## src/rtl/stream_mux_rr.sv

```systemverilog
// N-channel registered stream mux: round-robin or fixed-select arbitration with packet locking.
// Latency: 1 cycle from input transfer to out_valid; sustains 1 beat/cycle when out_ready is held high.
// Backpressure: in_ready is asserted only for the granted channel while the output register can load.
module stream_mux_rr #(
    parameter int inputSize = 32,
    parameter int channels  = 4,
    parameter int addrBits  = 2
) (
    input  logic                          clk,
    input  logic                          reset,
    input  logic [channels*inputSize-1:0] in_data,
    input  logic [channels-1:0]           in_valid,
    input  logic [channels-1:0]           in_last,
    output logic [channels-1:0]           in_ready,
    input  logic                          mode,
    input  logic [addrBits-1:0]           addr,
    output logic [inputSize-1:0]          out,
    output logic                          out_last,
    output logic [addrBits-1:0]           out_chan,
    output logic                          out_valid,
    input  logic                          out_ready
);

    typedef enum logic {UNLOCKED = 1'b0, LOCKED = 1'b1} lock_state_t;

    lock_state_t             r_state;
    lock_state_t             w_state_nxt;
    logic                    w_lock;
    logic [addrBits-1:0]     r_lock_chan;
    logic [addrBits-1:0]     r_ptr;
    logic [inputSize-1:0]    r_out;
    logic                    r_out_last;
    logic [addrBits-1:0]     r_out_chan;
    logic                    r_out_valid;

    logic                    w_load;
    logic [channels-1:0]     w_grant;
    logic [addrBits-1:0]     w_gnt_idx;
    logic                    w_gnt_any;
    logic                    w_xfer;
    logic [inputSize-1:0]    w_sel_data;
    logic                    w_sel_last;
    logic [addrBits-1:0]     w_ptr_nxt;

    // Output register may take a new beat when empty or being drained this cycle.
    assign w_load    = !r_out_valid || out_ready;
    assign w_xfer    = w_gnt_any && w_load && !reset;
    assign in_ready  = (w_load && !reset) ? w_grant : '0;
    assign w_ptr_nxt = (w_gnt_idx == addrBits'(channels - 1)) ? '0 : w_gnt_idx + 1'b1;

    assign out       = r_out;
    assign out_last  = r_out_last;
    assign out_chan  = r_out_chan;
    assign out_valid = r_out_valid;

    // Grant: locked channel wins outright, else fixed select, else first valid from the pointer.
    always_comb begin
        w_grant   = '0;
        w_gnt_idx = '0;
        w_gnt_any = 1'b0;
        if (w_lock) begin
            for (int i = 0; i < channels; i++) begin
                if (addrBits'(i) == r_lock_chan && in_valid[i]) begin
                    w_grant[i] = 1'b1;
                    w_gnt_idx  = addrBits'(i);
                    w_gnt_any  = 1'b1;
                end
            end
        end else if (mode) begin
            // Out-of-range addr never matches a channel, so it yields no grant.
            for (int i = 0; i < channels; i++) begin
                if (addrBits'(i) == addr && in_valid[i]) begin
                    w_grant[i] = 1'b1;
                    w_gnt_idx  = addrBits'(i);
                    w_gnt_any  = 1'b1;
                end
            end
        end else begin
            for (int k = 0; k < channels; k++) begin
                for (int i = 0; i < channels; i++) begin
                    // Candidate at scan offset k is (ptr + k) mod channels.
                    if (!w_gnt_any && in_valid[i] &&
                        ((int'(r_ptr) + k == i) || (int'(r_ptr) + k == i + channels))) begin
                        w_grant[i] = 1'b1;
                        w_gnt_idx  = addrBits'(i);
                        w_gnt_any  = 1'b1;
                    end
                end
            end
        end
    end

    // Route the granted channel's data and last flag toward the output register.
    always_comb begin
        w_sel_data = '0;
        w_sel_last = 1'b0;
        for (int i = 0; i < channels; i++) begin
            if (w_grant[i]) begin
                w_sel_data = in_data[i*inputSize +: inputSize];
                w_sel_last = in_last[i];
            end
        end
    end

    // Lock state register.
    always_ff @(posedge clk) begin
        if (reset) r_state <= UNLOCKED;
        else       r_state <= w_state_nxt;
    end

    // Lock next state: lock on a non-last beat, release on the locked packet's last beat.
    always_comb begin
        w_state_nxt = r_state;
        case (r_state)
            UNLOCKED: if (w_xfer && !w_sel_last) w_state_nxt = LOCKED;
            LOCKED:   if (w_xfer &&  w_sel_last) w_state_nxt = UNLOCKED;
            default:  w_state_nxt = UNLOCKED;
        endcase
    end

    // Lock state decode.
    always_comb begin
        w_lock = (r_state == LOCKED);
    end

    // Locked channel and round-robin pointer bookkeeping.
    always_ff @(posedge clk) begin
        if (reset) begin
            r_lock_chan <= '0;
            r_ptr       <= '0;
        end else if (w_xfer) begin
            if (!w_lock && !w_sel_last) r_lock_chan <= w_gnt_idx;
            if (w_sel_last)             r_ptr       <= w_ptr_nxt;
        end
    end

    // Output register: load on transfer, empty on idle load, hold under backpressure.
    always_ff @(posedge clk) begin
        if (reset) begin
            r_out       <= '0;
            r_out_last  <= 1'b0;
            r_out_chan  <= '0;
            r_out_valid <= 1'b0;
        end else if (w_load) begin
            if (w_xfer) begin
                r_out       <= w_sel_data;
                r_out_last  <= w_sel_last;
                r_out_chan  <= w_gnt_idx;
                r_out_valid <= 1'b1;
            end else begin
                r_out_valid <= 1'b0;
            end
        end
    end

endmodule

```

## config.mk

```make
export PLATFORM = ihp-sg13g2
export DESIGN_NAME = stream_mux_rr
export DESIGN_NICKNAME = d
export VERILOG_FILES = /design/src/rtl/stream_mux_rr.sv
export SDC_FILE = /design/constraint.sdc
export NUM_CORES = 1
export LEC_CHECK = 0
export BUFFER_PORTS_ARGS = -buffer_cell sg13g2_buf_2
export CAP_MARGIN = 10
export CORE_MARGIN = 20
export CORE_UTILIZATION = 50
export CTS_BUF_LIST = sg13g2_buf_8
export CTS_CLUSTER_SIZE = 6
export DETAILED_ROUTE_END_ITERATION = 6
export GPL_ROUTABILITY_DRIVEN = 0
export GPL_TIMING_DRIVEN = 0
export PLACE_DENSITY = 0.94
export SLEW_MARGIN = 20
export SYNTH_ARGS = -nofsm -noshare
export SYNTH_HDL_FRONTEND = slang
export SYNTH_SLANG_ARGS = --single-unit
```

## constraint.sdc

```tcl
create_clock -name clk -period 2 [get_ports clk]
set_input_delay 0.1 -clock clk [delete_from_list [all_inputs] [get_ports clk]]
set_output_delay 0.1 -clock clk [all_outputs]
set_load 0.005 [all_outputs]
```

# After elaboration in Yosys (flattened, before gate mapping)
# Cells that the tools add are included.
# op_classes
n_addsub,4
n_eq_ne,31
mux,116
bitwise_logic,1
reduce_logical,86
# op_table
operator,count
$eq 32x4->1 const B,9
$eq 32x3->1 const B,6
$logic_not 32->1,4
$mux 32,4
$eq 32x2->1 const B,3
$mux 1,87
$logic_and 1x1->1,45
$mux 2,21
$logic_not 1->1,19
$logic_or 1x1->1,13
$mux 4,3
$eq 3x3->1 const B,3
$eq 2x2->1 const A,4
$add 2x2->3 const B,2
$eq 2x2->1 const B,3
$reduce_and 2->1,3
$eq 1x2->1 const A,2
$logic_not 2->1,2
$add 2x1->3 const B,1
$add 2x1->2 const B,1
$eq 2x1->1 const B,1
$pmux 1 s2,1
$not 1->1,1
# word_totals
reg_bits,41
in_bits,142
elab_cells,245

# Longest topological paths before layout
# Gate-level depths: netlist of the first run.
# logic_depth
ltp_word,103
mapped_depth,10
mapped_depth_nobuf,7

# Least setup slack after synthesis of the first run
# No wires, ideal clock.
# synth_path
kind,reg2reg
startpoint,register r_ptr[1]
endpoint,register r_lock_chan[0]
setup_ps,138
t_arrival_ps,1192
t_required_ps,1862
path_slack_ps,669
path_stages_with_launch,9
n_path_buf,1
cell_sequence,dfrbpq_1 -> buf_16 -> and2_1 -> a221oi_1 -> o21ai_1 -> a221oi_1 -> nand3_1 -> or2_1 -> a221oi_1
# synth_via
elab_chain_len,99
# synth_rtl
item,line,rtl
from (decl),30,logic [addrBits-1:0] r_ptr;
from (signal assigned),133,if (w_sel_last) r_ptr <= w_ptr_nxt;
$logic_not 32->1,83,((int'(r_ptr) + k == i) || (int'(r_ptr) + k == i + channels))) begin
$logic_and 1x1->1,82,if (!w_gnt_any && in_valid[i] &&
$mux 1,82,
$mux 1,69,end else if (mode) begin
$mux 1,61,if (w_lock) begin
$logic_not 1->1,82,
$logic_and 1x1->1 (2 in a row),82,
$mux 1,82,
[81 not listed],n/a,
$logic_and 1x1->1 (2 in a row),82,
$mux 1,82,
$mux 4,69,
$mux 4,61,
$mux 1,98,if (w_grant[i]) begin
$logic_not 1->1,132,if (!w_lock && !w_sel_last) r_lock_chan <= w_gnt_idx;
$logic_and 1x1->1,132,
$reduce_and 2->1 (no source line),n/a,
to (signal assigned),132,
to (decl),29,logic [addrBits-1:0] r_lock_chan;
# Several ways; a longest one is shown, not always the timed one. The select of a mux whose other input is x is not followed.
# A chain may end at the register's enable or synchronous reset.

# Worst setup path in the final report of the first run
# layout_path
startpoint,register r_state
endpoint,"register r_out[0], in the netlist out[0]"
# layout_via
elab_chain_len,5
# layout_rtl
item,line,rtl
from (decl),26,lock_state_t r_state;
from (signal assigned),108,else r_state <= w_state_nxt;
$mux 4,61,
$mux 32 (4 in a row),98,
to (signal assigned),146,r_out <= w_sel_data;
to (decl),31,logic [inputSize-1:0] r_out;
# Several ways; a longest one is shown, not always the timed one.

==> flow_summary.ini, run 1 <==
[drt]
num_vias = 3564
routedWlPerCell_um = 29.3
detail_route.first_pass.iterations = 4
finalWirelength_um = 16900
ant_nets = 0
vias_per_cell = 6.17
first_iter_violations = 483
detail_route.drc_violations = 0

[floorplanning]
initial_utilization = 0.524
rows = 25
die_w_um = 139
fp.coreArea_um2 = 9300
design.portCount = 182
chipHeight_um = 139
taps = 0
die-area_um2 = 19200

[yosys]
synth_top_cell_area_share = 0.413
top_post_synthesis_cells_by_area = sg13g2_dfrbpq_1, sg13g2_a22oi_1, sg13g2_a221oi_1, sg13g2_nand2_1, sg13g2_buf_8
ys_types = 27
synth.yosys.seq_area_share = 0.413
yosys_most_used_dff = sg13g2_dfrbpq_1
most_instantiated_library_cell_after_synthesis = sg13g2_a22oi_1
yosys_warnings = 1
netlist_top_cells_count = sg13g2_a22oi_1, sg13g2_nand2_1, sg13g2_a221oi_1, sg13g2_dfrbpq_1, sg13g2_buf_1
synth_seq_cells = 41
synth_top_cell_by_area = sg13g2_dfrbpq_1
synthesis.area_per_instance_um2 = 15.6
postSynthCellCount = 312
mappedNetlistArea_um2 = 4870

[placed_design]
dp_slack_ns = 0.00273
portBuffers = 178
detailedPlacementHpwl_um = 14400
place_area_um2 = 7010
numPlacedInstances = 562

[worst_setup_path]
critical_path.startpoint = r_state$_SDFF_PP0_
worst-r2r-setup-slack_ns = 0.12
timing.reg2reg.worst_path_depth = 11
crit-reg2reg-capture = out[0]$_SDFFE_PP0P_
cp-start-kind = flop
worst_path_max_delay_cell = sg13g2_nor3_1
worst-endpoint-arrival_ns = 1.92
criticalPathCategory = reg2reg
critical_path.cell_chain = buf_1 -> and2_2 -> nor2b_1 -> nor3_1 -> or2_1 -> buf_8 -> buf_8 -> buf_1 -> buf_8 -> buf_1 -> a22oi_1
path_max_fanout = 8
timing.critical_path.slowest_cell_delay_ns = 0.24
worstReg2RegStart = r_state$_SDFF_PP0_
worstSetupEndpointType = flop
required_ns = 2.04
setup.worst_path.end = out[0]$_SDFFE_PP0P_

[sta]
maximum_clock_skew_at_final_layout_ns = 0.00430
unrepaired_setup_endpoints_after_global_routing = false
fin_crit_ns = 1.88
max_fclk_mhz = 532
setup_ws_ns = 0.120
finalHoldViolCount = 0
number_of_max_fanout_violations_in_the_final_report = 0
final-setup-viol-count = 0
final_max_slew_viol_count = 0
period_share = 0.940
setup_total_negative_slack_ns = 0
max_slew_margin = 0.884
max_slew.worst_pin.slew_ns = 0.291

[finish]
synthToLayoutAreaGrowth_pct = 49.5
drive_above_1_share = 0.362
final_area_um2 = 7280
stdcell_count = 578
final_nets = 715
antennaDiodeCount = 0

[global_routing]
grt_overflow_total = 0
antenna_found_initial = 0
grt_pass1_wl_um = 24800
grt_start_max_net_pins = 9
globalRouteTotalUtil = 0.118
first_global_vias = 3478

[run_status]
outcome = completed

[clock_network]
cts_max_level = 3
cts_buffers = 9
cts_root_buffer = sg13g2_buf_8
post-cts-setup-buffers = 0
clk_pin_slew_ns = 0.03
ctsLongestPathBuffers = 2
clock_latency_ns = 0.18
tritoncts = built
sink_count = 41

[pwr]
power_density_nw_per_um2 = 418
power.static_leakage_nw = 183
ir_worst_vdd_mv = 8.00

[flow_run]
drv_cap = 0

[hold_path]
min_path_type = in2reg
whs_path_depth = 2
[report_power, final]
group          switching [W]  total [W]  internal, W
logic               0.000496   0.000961     0.000464
registers          0.0000852    0.00151      0.00142
clock network       0.000234   0.000575     0.000341
[what timing repair did]
item	in CTS	in global routing
hold buffers	0	0
pin swaps	0	1
gates resized for setup	1	7
endpoints found under the setup margin	1	5
[flip-flops by register name (all words and copies together), names as in the netlist]
| signal | cells |
|---|---|
| out | 32 |
| out_chan | 2 |
| r_lock_chan | 2 |
| r_ptr | 2 |
| out_last | 1 |
| out_valid | 1 |
| r_state | 1 |
[kinds of logic (layout without fill, tap and decap cells)]
logic type             after synthesis  count (layout)  synth area share
multiplexers                         1               1           0.00783
AND/OR/NAND/NOR                     95              95             0.163
other                                1              41           0.00149
flip-flops                          41              41             0.413
AO/OA/AOI/OAI                      133             133             0.319
buffers and inverters               41             267            0.0958
[layer usage]
layer,GRT usage,wire [um]
Metal3,0.179,7300
Metal4,0.00676,1180
Metal5,0,4
Metal2,0.300,8460
[placed cells by master (no fill, tap or decap), types with 5 or more instances in the layout]
cell,instances
sg13g2_and2_1,8
sg13g2_a221oi_1,41
sg13g2_nor2_1,5
sg13g2_tiehi,41
sg13g2_buf_1,45
sg13g2_inv_1,15
sg13g2_buf_8,17
sg13g2_a22oi_1,63
sg13g2_nand3_1,6
sg13g2_nor2b_1,11
sg13g2_a21oi_1,14
sg13g2_o21ai_1,12
sg13g2_nor3_1,5
sg13g2_nand2_1,42
sg13g2_buf_2,186
sg13g2_dfrbpq_1,41
sg13g2_nand2b_1,8
[stage by stage]
stage	util	total power, W	hold WS, ns
finish	0.783	0.00304	0.0795
global route	0.783	0.00318	0.0752
CTS	0.781	0.00303	0.0742
detailed placement	0.754	0.00246	0.258
global placement	0.729	0.00237	0.253
floorplan	-	0.00198	0.153
[critical path: cells and delay by family, from the launching register on]
kind / cells / cell delay, ns
buffers and inverters: 6 / 0.79
and+or+nand+nor: 4 / 0.63
DFF: 1 / 0.19
AOI/OAI and AO/OA: 1 / 0.13
[layout make-up]
cell class / instances / area [um2]
multi-input combinational: 229 / 2390
fill: 401 / 2020
sequential: 41 / 2010
timing repair buffer: 210 / 1870
buffer: 33 / 423
tie: 41 / 298
clock buffer: 9 / 212
inverter: 8 / 43.5
clock inverter: 7 / 38.1
[worst min path at each step]
stage / end / startpoint
CTS: out_valid$_SDFFE_PP0P_ / reset
global placement: out_valid$_SDFFE_PP0P_ / reset
detailed placement: out_valid$_SDFFE_PP0P_ / reset
floorplan: out_valid$_SDFFE_PP0P_ / reset
global route: r_lock_chan[0]$_SDFFE_PP0P_ / reset
finish: r_lock_chan[0]$_SDFFE_PP0P_ / reset
No activity file was read; power rests on OpenSTA's default activity.
==> run 2: changes to the inputs <==
- CORE_UTILIZATION: 50 -> 48
- PLACE_DENSITY: 0.94 -> 0.91
==> run 2 against run 1 <==
Power up 0.13%. Final area up 0.20%. Critical path type is now reg2out. Hold slack better by 0.0080 ns. Core utilization down 1.3 points. Register-to-register slack better by 0.08 ns. Via count down 3.4%. Highest routed layer is now Metal4. Critical path depth unchanged. Die area up 3.0%. First-iteration DRC count down 43%. Sequential cell count unchanged. Global-route usage down 0.30 points. Maximum frequency up 0.53%.
==> flow_summary.ini, run 2 (synthesis results as in run 1) <==
[run_status]
outcome = completed

[drt]
num_vias = 3442
metal4_wirelength_um = 644
detail_route.first_pass.iterations = 4
first_iter_violations = 275
finalWirelength_um = 16900
vias_per_cell = 5.94
metal3_wirelength_um = 7500
metal2_wl_um = 8810
ant_nets = 0
routedWlPerCell_um = 29.3
detail_route.drc_violations = 0

[floorplanning]
taps = 0
rows = 25
chipHeight_um = 141
die-area_um2 = 19800
fp.coreArea_um2 = 9480
die_w_um = 141
initial_utilization = 0.514
design.portCount = 182

[worst_setup_path]
timing.reg2reg.worst_path_depth = 12
worst_path_max_delay_cell = sg13g2_dfrbpq_1
cp-start-kind = flop
timing.critical_path.slowest_cell_delay_ns = 0.21
worstSetupEndpointType = primary output
worst-endpoint-arrival_ns = 1.77
path_max_fanout = 8
cpMostUsedCell = sg13g2_buf_1
critical_path.cell_chain = buf_16 -> buf_1 -> o21ai_1 -> nand4_1 -> a21oi_1 -> buf_2 -> buf_1 -> buf_1 -> buf_1 -> nor2b_1 -> buf_2
criticalPathCategory = reg2out
required_ns = 1.90

[sta]
final_max_slew_viol_count = 0
setup_total_negative_slack_ns = 0
finalHoldViolCount = 0
max_slew_margin = 0.903
unrepaired_setup_endpoints_after_global_routing = true
period_share = 0.935
final-setup-viol-count = 0
max_slew.worst_pin.slew_ns = 0.243
fin_crit_ns = 1.87
maximum_clock_skew_at_final_layout_ns = 0.00376
max_fclk_mhz = 535
setup_ws_ns = 0.130
number_of_max_fanout_violations_in_the_final_report = 0

[placed_design]
detailedPlacementHpwl_um = 14400
place_area_um2 = 7010
dp_slack_ns = -0.0201
portBuffers = 178

[finish]
layout.cells.most_common = sg13g2_buf_2
mostFrequentLayoutCells = sg13g2_buf_2, sg13g2_a22oi_1, sg13g2_buf_1
final_nets = 716
antennaDiodeCount = 0
final_area_um2 = 7290
synthToLayoutAreaGrowth_pct = 49.8
utilization = 0.769
max_reg_flops = 32
drive_above_1_share = 0.363

[clock_network]
ctsLongestPathBuffers = 2
postCtsHoldBufs = 0
clock_latency_ns = 0.17
tritoncts = built
clk_pin_slew_ns = 0.03
cts_max_level = 3
sink_count = 41
cts_root_buffer = sg13g2_buf_8
cts_buffers = 9

[pwr]
power_frac_comb = 0.319
power.static_leakage_nw = 191
clockPowerShare = 0.186
power_density_nw_per_um2 = 418
reg_power_frac = 0.494
switching_share = 0.268
net-switching-power_w = 0.000816
report.power.total_w = 0.00305
ir_worst_vdd_mv = 7.90
intPower_w = 0.00223

[global_routing]
grt_pass1_wl_um = 24600
globalRouteTotalUtil = 0.115
first_global_vias = 3403
grt_overflow_total = 0
antenna_found_initial = 0
grt_start_max_net_pins = 9

[hold_path]
min_path_type = in2reg
whs_path_depth = 2

[flow_run]
drv_cap = 0
==> run 2: cell types whose count changed in the layout (fill, tap and decap cells not counted), sizes merged <==
cell,before,now
buf,252,253
==> run 2: what timing repair did <==
item	CTS	global route
endpoints found under the setup margin	1	11
gates resized for setup	1	8
setup buffers	0	1
pin swaps	0	1
==> run 2: final cells by class <==
type | count | area (um2)
fillers | 432 | 2190
plain buffers | 33 | 425
tie cells | 41 | 298
multi-input cells | 229 | 2400
repair buffers | 211 | 1870
inverters | 8 | 43.5
clock inverters | 7 | 38.1
flip-flops and latches | 41 | 2010
clock buffers | 9 | 212
==> run 2: metrics by stage <==
step                hold slack (ns)  cells
floorplan                     0.153    352
global placement              0.252    530
detailed placement            0.265    562
CTS                          0.0837    578
global route                 0.0848    579
finish                       0.0875    579
==> run 2: worst max-delay path: cells and delay by family, from the launching register on <==
kind,cells,cell delay [ns]
buffers and inverters,7,0.96
and+or+nand+nor,2,0.28
DFF,1,0.21
AOI/OAI and AO/OA,2,0.16
==> run 2: final timing paths <==
path / slack (ns) / to / start
setup / recovery: 0.13 / in_ready[2] / r_ptr[1]$_SDFFE_PP0P_
hold / removal: 0.09 / out_valid$_SDFFE_PP0P_ / reset
setup reg to reg: 0.20 / out[12]$_SDFFE_PP0P_ / r_ptr[1]$_SDFFE_PP0P_
hold reg to reg: 0.29 / out_chan[1]$_SDFFE_PP0P_ / out_chan[1]$_SDFFE_PP0P_
==> run 2: power groups by stage <==
stage | logic (W) | registers (W) | clock network [W]
2_1_floorplan | 0.000474 | 0.00151 | 0
3_3_place_gp | 0.000867 | 0.00151 | 0
3_5_place_dp | 0.000947 | 0.00151 | 0
4_1_cts | 0.000952 | 0.00151 | 0.000574
5_1_grt | 0.00105 | 0.00152 | 0.000607
6_report | 0.000973 | 0.00151 | 0.000567
==> run 2: layer usage <==
| layer | GRT usage | vias to the layer above | part of all wire |
|---|---|---|---|
| Metal5 | 0 | - | 0 |
| Metal4 | 0.000715 | 0 | 0.038 |
| Metal3 | 0.176 | 125 | 0.44 |
| Metal2 | 0.297 | 1587 | 0.52 |
| Metal1 | - | 1730 | - |
==> run 3: changes to the inputs <==
- RECOVER_POWER: not set -> 100
==> run 3 against run 2 <==
Non-clock buffer count did not move. Final cell count did not move. Sequential share of layout area rose by 0.25 points. Die area did not move. Hold slack got worse by 0.00093 ns. Count of clock-buffer cells in the layout did not move. Via count rose by 0.55%. Maximum frequency rose by 0.27%. Critical endpoint is now in_ready[3].
==> flow_summary.ini, run 3 (synthesis results as in run 1) <==
[worst_setup_path]
crit-reg2reg-capture = out[22]$_SDFFE_PP0P_
timing.reg2reg.worst_path_depth = 12
worst-endpoint-arrival_ns = 1.77
worstReg2RegStart = r_ptr[1]$_SDFFE_PP0P_
cp-start-kind = flop
worst-r2r-setup-slack_ns = 0.19
path_max_fanout = 8
criticalPathCategory = reg2out
required_ns = 1.90
worstSetupEndpointType = primary output

[pwr]
power.static_leakage_nw = 189
power_density_nw_per_um2 = 415
clockPowerShare = 0.190
net-switching-power_w = 0.000808
ir_worst_vdd_mv = 8.56
power_frac_comb = 0.309
report.power.total_w = 0.00300
switching_share = 0.270
intPower_w = 0.00219
reg_power_frac = 0.502

[finish]
layout.cells.most_common = sg13g2_buf_2
utilization = 0.762
mostFrequentLayoutCells = sg13g2_buf_2, sg13g2_buf_1, sg13g2_a22oi_1
final_nets = 716
stdcell_count = 579
synthToLayoutAreaGrowth_pct = 48.4
max_reg_flops = 32
antennaDiodeCount = 0
drive_above_1_share = 0.301

[floorplanning]
taps = 0
die_w_um = 141
fp.coreArea_um2 = 9480
rows = 25
chipHeight_um = 141
initial_utilization = 0.514
die-area_um2 = 19800
design.portCount = 182

[hold_path]
whs_path_depth = 2
min_path_type = in2reg
timing.hold.worst_endpoint = out_valid$_SDFFE_PP0P_
worst_hold_startpoint = reset

[global_routing]
globalRouteTotalUtil = 0.115
antenna_found_initial = 0
first_global_vias = 3403
grt_pass1_wl_um = 24600
grt_start_max_net_pins = 9
grt_overflow_total = 0

[sta]
unrepaired_setup_endpoints_after_global_routing = true
period_share = 0.933
final_max_slew_viol_count = 0
finalHoldViolCount = 0
max_slew.worst_pin.slew_ns = 0.245
max_slew_margin = 0.902
fin_crit_ns = 1.87
timing.hold.ws_ns = 0.0865
maximum_clock_skew_at_final_layout_ns = 0.00259
max_fclk_mhz = 536
setup_total_negative_slack_ns = 0
final-setup-viol-count = 0
number_of_max_fanout_violations_in_the_final_report = 0

[run_status]
outcome = completed

[clock_network]
clock_latency_ns = 0.17
sink_count = 41
ctsLongestPathBuffers = 2
tritoncts = built
cts_buffers = 9
postCtsHoldBufs = 0
cts_root_buffer = sg13g2_buf_8
clk_pin_slew_ns = 0.03
cts_max_level = 3

[drt]
detail_route.first_pass.iterations = 4
ant_nets = 0
num_vias = 3461
routedWlPerCell_um = 29.2
first_iter_violations = 209
finalWirelength_um = 16900
vias_per_cell = 5.98
detail_route.drc_violations = 0

[placed_design]
numPlacedInstances = 562
portBuffers = 178
detailedPlacementHpwl_um = 14400

[flow_run]
drv_cap = 0
run 3: changes by cell type in the layout (fill, tap and decap cells not counted):
cell          previous run  this run
sg13g2_buf_2           186       150
sg13g2_buf_1            46        82
run 3: how the worst max path moves through the flow:
| stage | depth (start not counted) | slack, ns | startpoint | to |
|---|---|---|---|---|
| 2_1_floorplan | 8 | 0.67 | r_ptr[1]$_SDFFE_PP0P_ | r_lock_chan[0]$_SDFFE_PP0P_ |
| 3_3_place_gp | 7 | 0.44 | r_state$_SDFF_PP0_ | r_lock_chan[0]$_SDFFE_PP0P_ |
| 3_5_place_dp | 13 | -0.02 | in_valid[1] | out[31]$_SDFFE_PP0P_ |
| 4_1_cts | 12 | 0.005 | r_ptr[1]$_SDFFE_PP0P_ | in_ready[3] |
| 5_1_grt | 11 | -0.02 | r_ptr[1]$_SDFFE_PP0P_ | in_ready[1] |
| 6_report | 12 | 0.13 | r_ptr[1]$_SDFFE_PP0P_ | in_ready[3] |
run 3: repair_timing:
action | in CTS | in global routing
setup buffers | 0 | 1
resized for setup | 1 | 8
pin swaps | 0 | 1
gates cloned | 0 | 0
endpoints found under the setup margin | 1 | 11
run 3: layout make-up:
cell class	instances	area, um2
Clock buffer	9	212
Buffer	33	425
Tie cell	41	298
Sequential cell	41	2010
Timing Repair Buffer	211	1810
Clock inverter	7	38.1
Fill cell	454	2250
Multi-Input combinational cell	229	2400
Inverter	8	43.5
run 3: worst max-delay path, stage by stage (launching register included):
cell             delay (ns)
sg13g2_dfrbpq_1        0.21
sg13g2_buf_16          0.09
sg13g2_buf_1           0.13
sg13g2_nand2_1         0.09
sg13g2_nand3b_1        0.10
sg13g2_o21ai_1         0.16
sg13g2_and2_1          0.12
sg13g2_buf_1           0.11
sg13g2_buf_4           0.14
sg13g2_buf_1           0.12
sg13g2_buf_4           0.14
sg13g2_nor2b_1         0.10
sg13g2_buf_2           0.10
run 3: routing by layer:
layer / vias up / wire, um / global-route usage
Metal5: - / 0 / 0
Metal4: 0 / 823 / 0.000715
Metal3: 137 / 7510 / 0.176
Metal2: 1590 / 8560 / 0.297
Metal1: 1734 / - / -
run 3: power by group through the flow:
| stage | combinational (W) | sequential [W] | clock [W] |
|---|---|---|---|
| after floorplan | 0.000474 | 0.00151 | 0 |
| after global placement | 0.000867 | 0.00151 | 0 |
| after detailed placement | 0.000947 | 0.00151 | 0 |
| after CTS | 0.000952 | 0.00151 | 0.000574 |
| after global routing | 0.00101 | 0.00152 | 0.000607 |
| final | 0.000925 | 0.00150 | 0.000568 |
run 3: stage by stage:
step | instance area, um2 | setup slack [ns]
after global routing | 7230 | -0.0242
after global placement | 6770 | 0.437
after floorplan | 5160 | 0.669
after detailed placement | 7010 | -0.0201
after CTS | 7260 | 0.00456
final | 7230 | 0.135
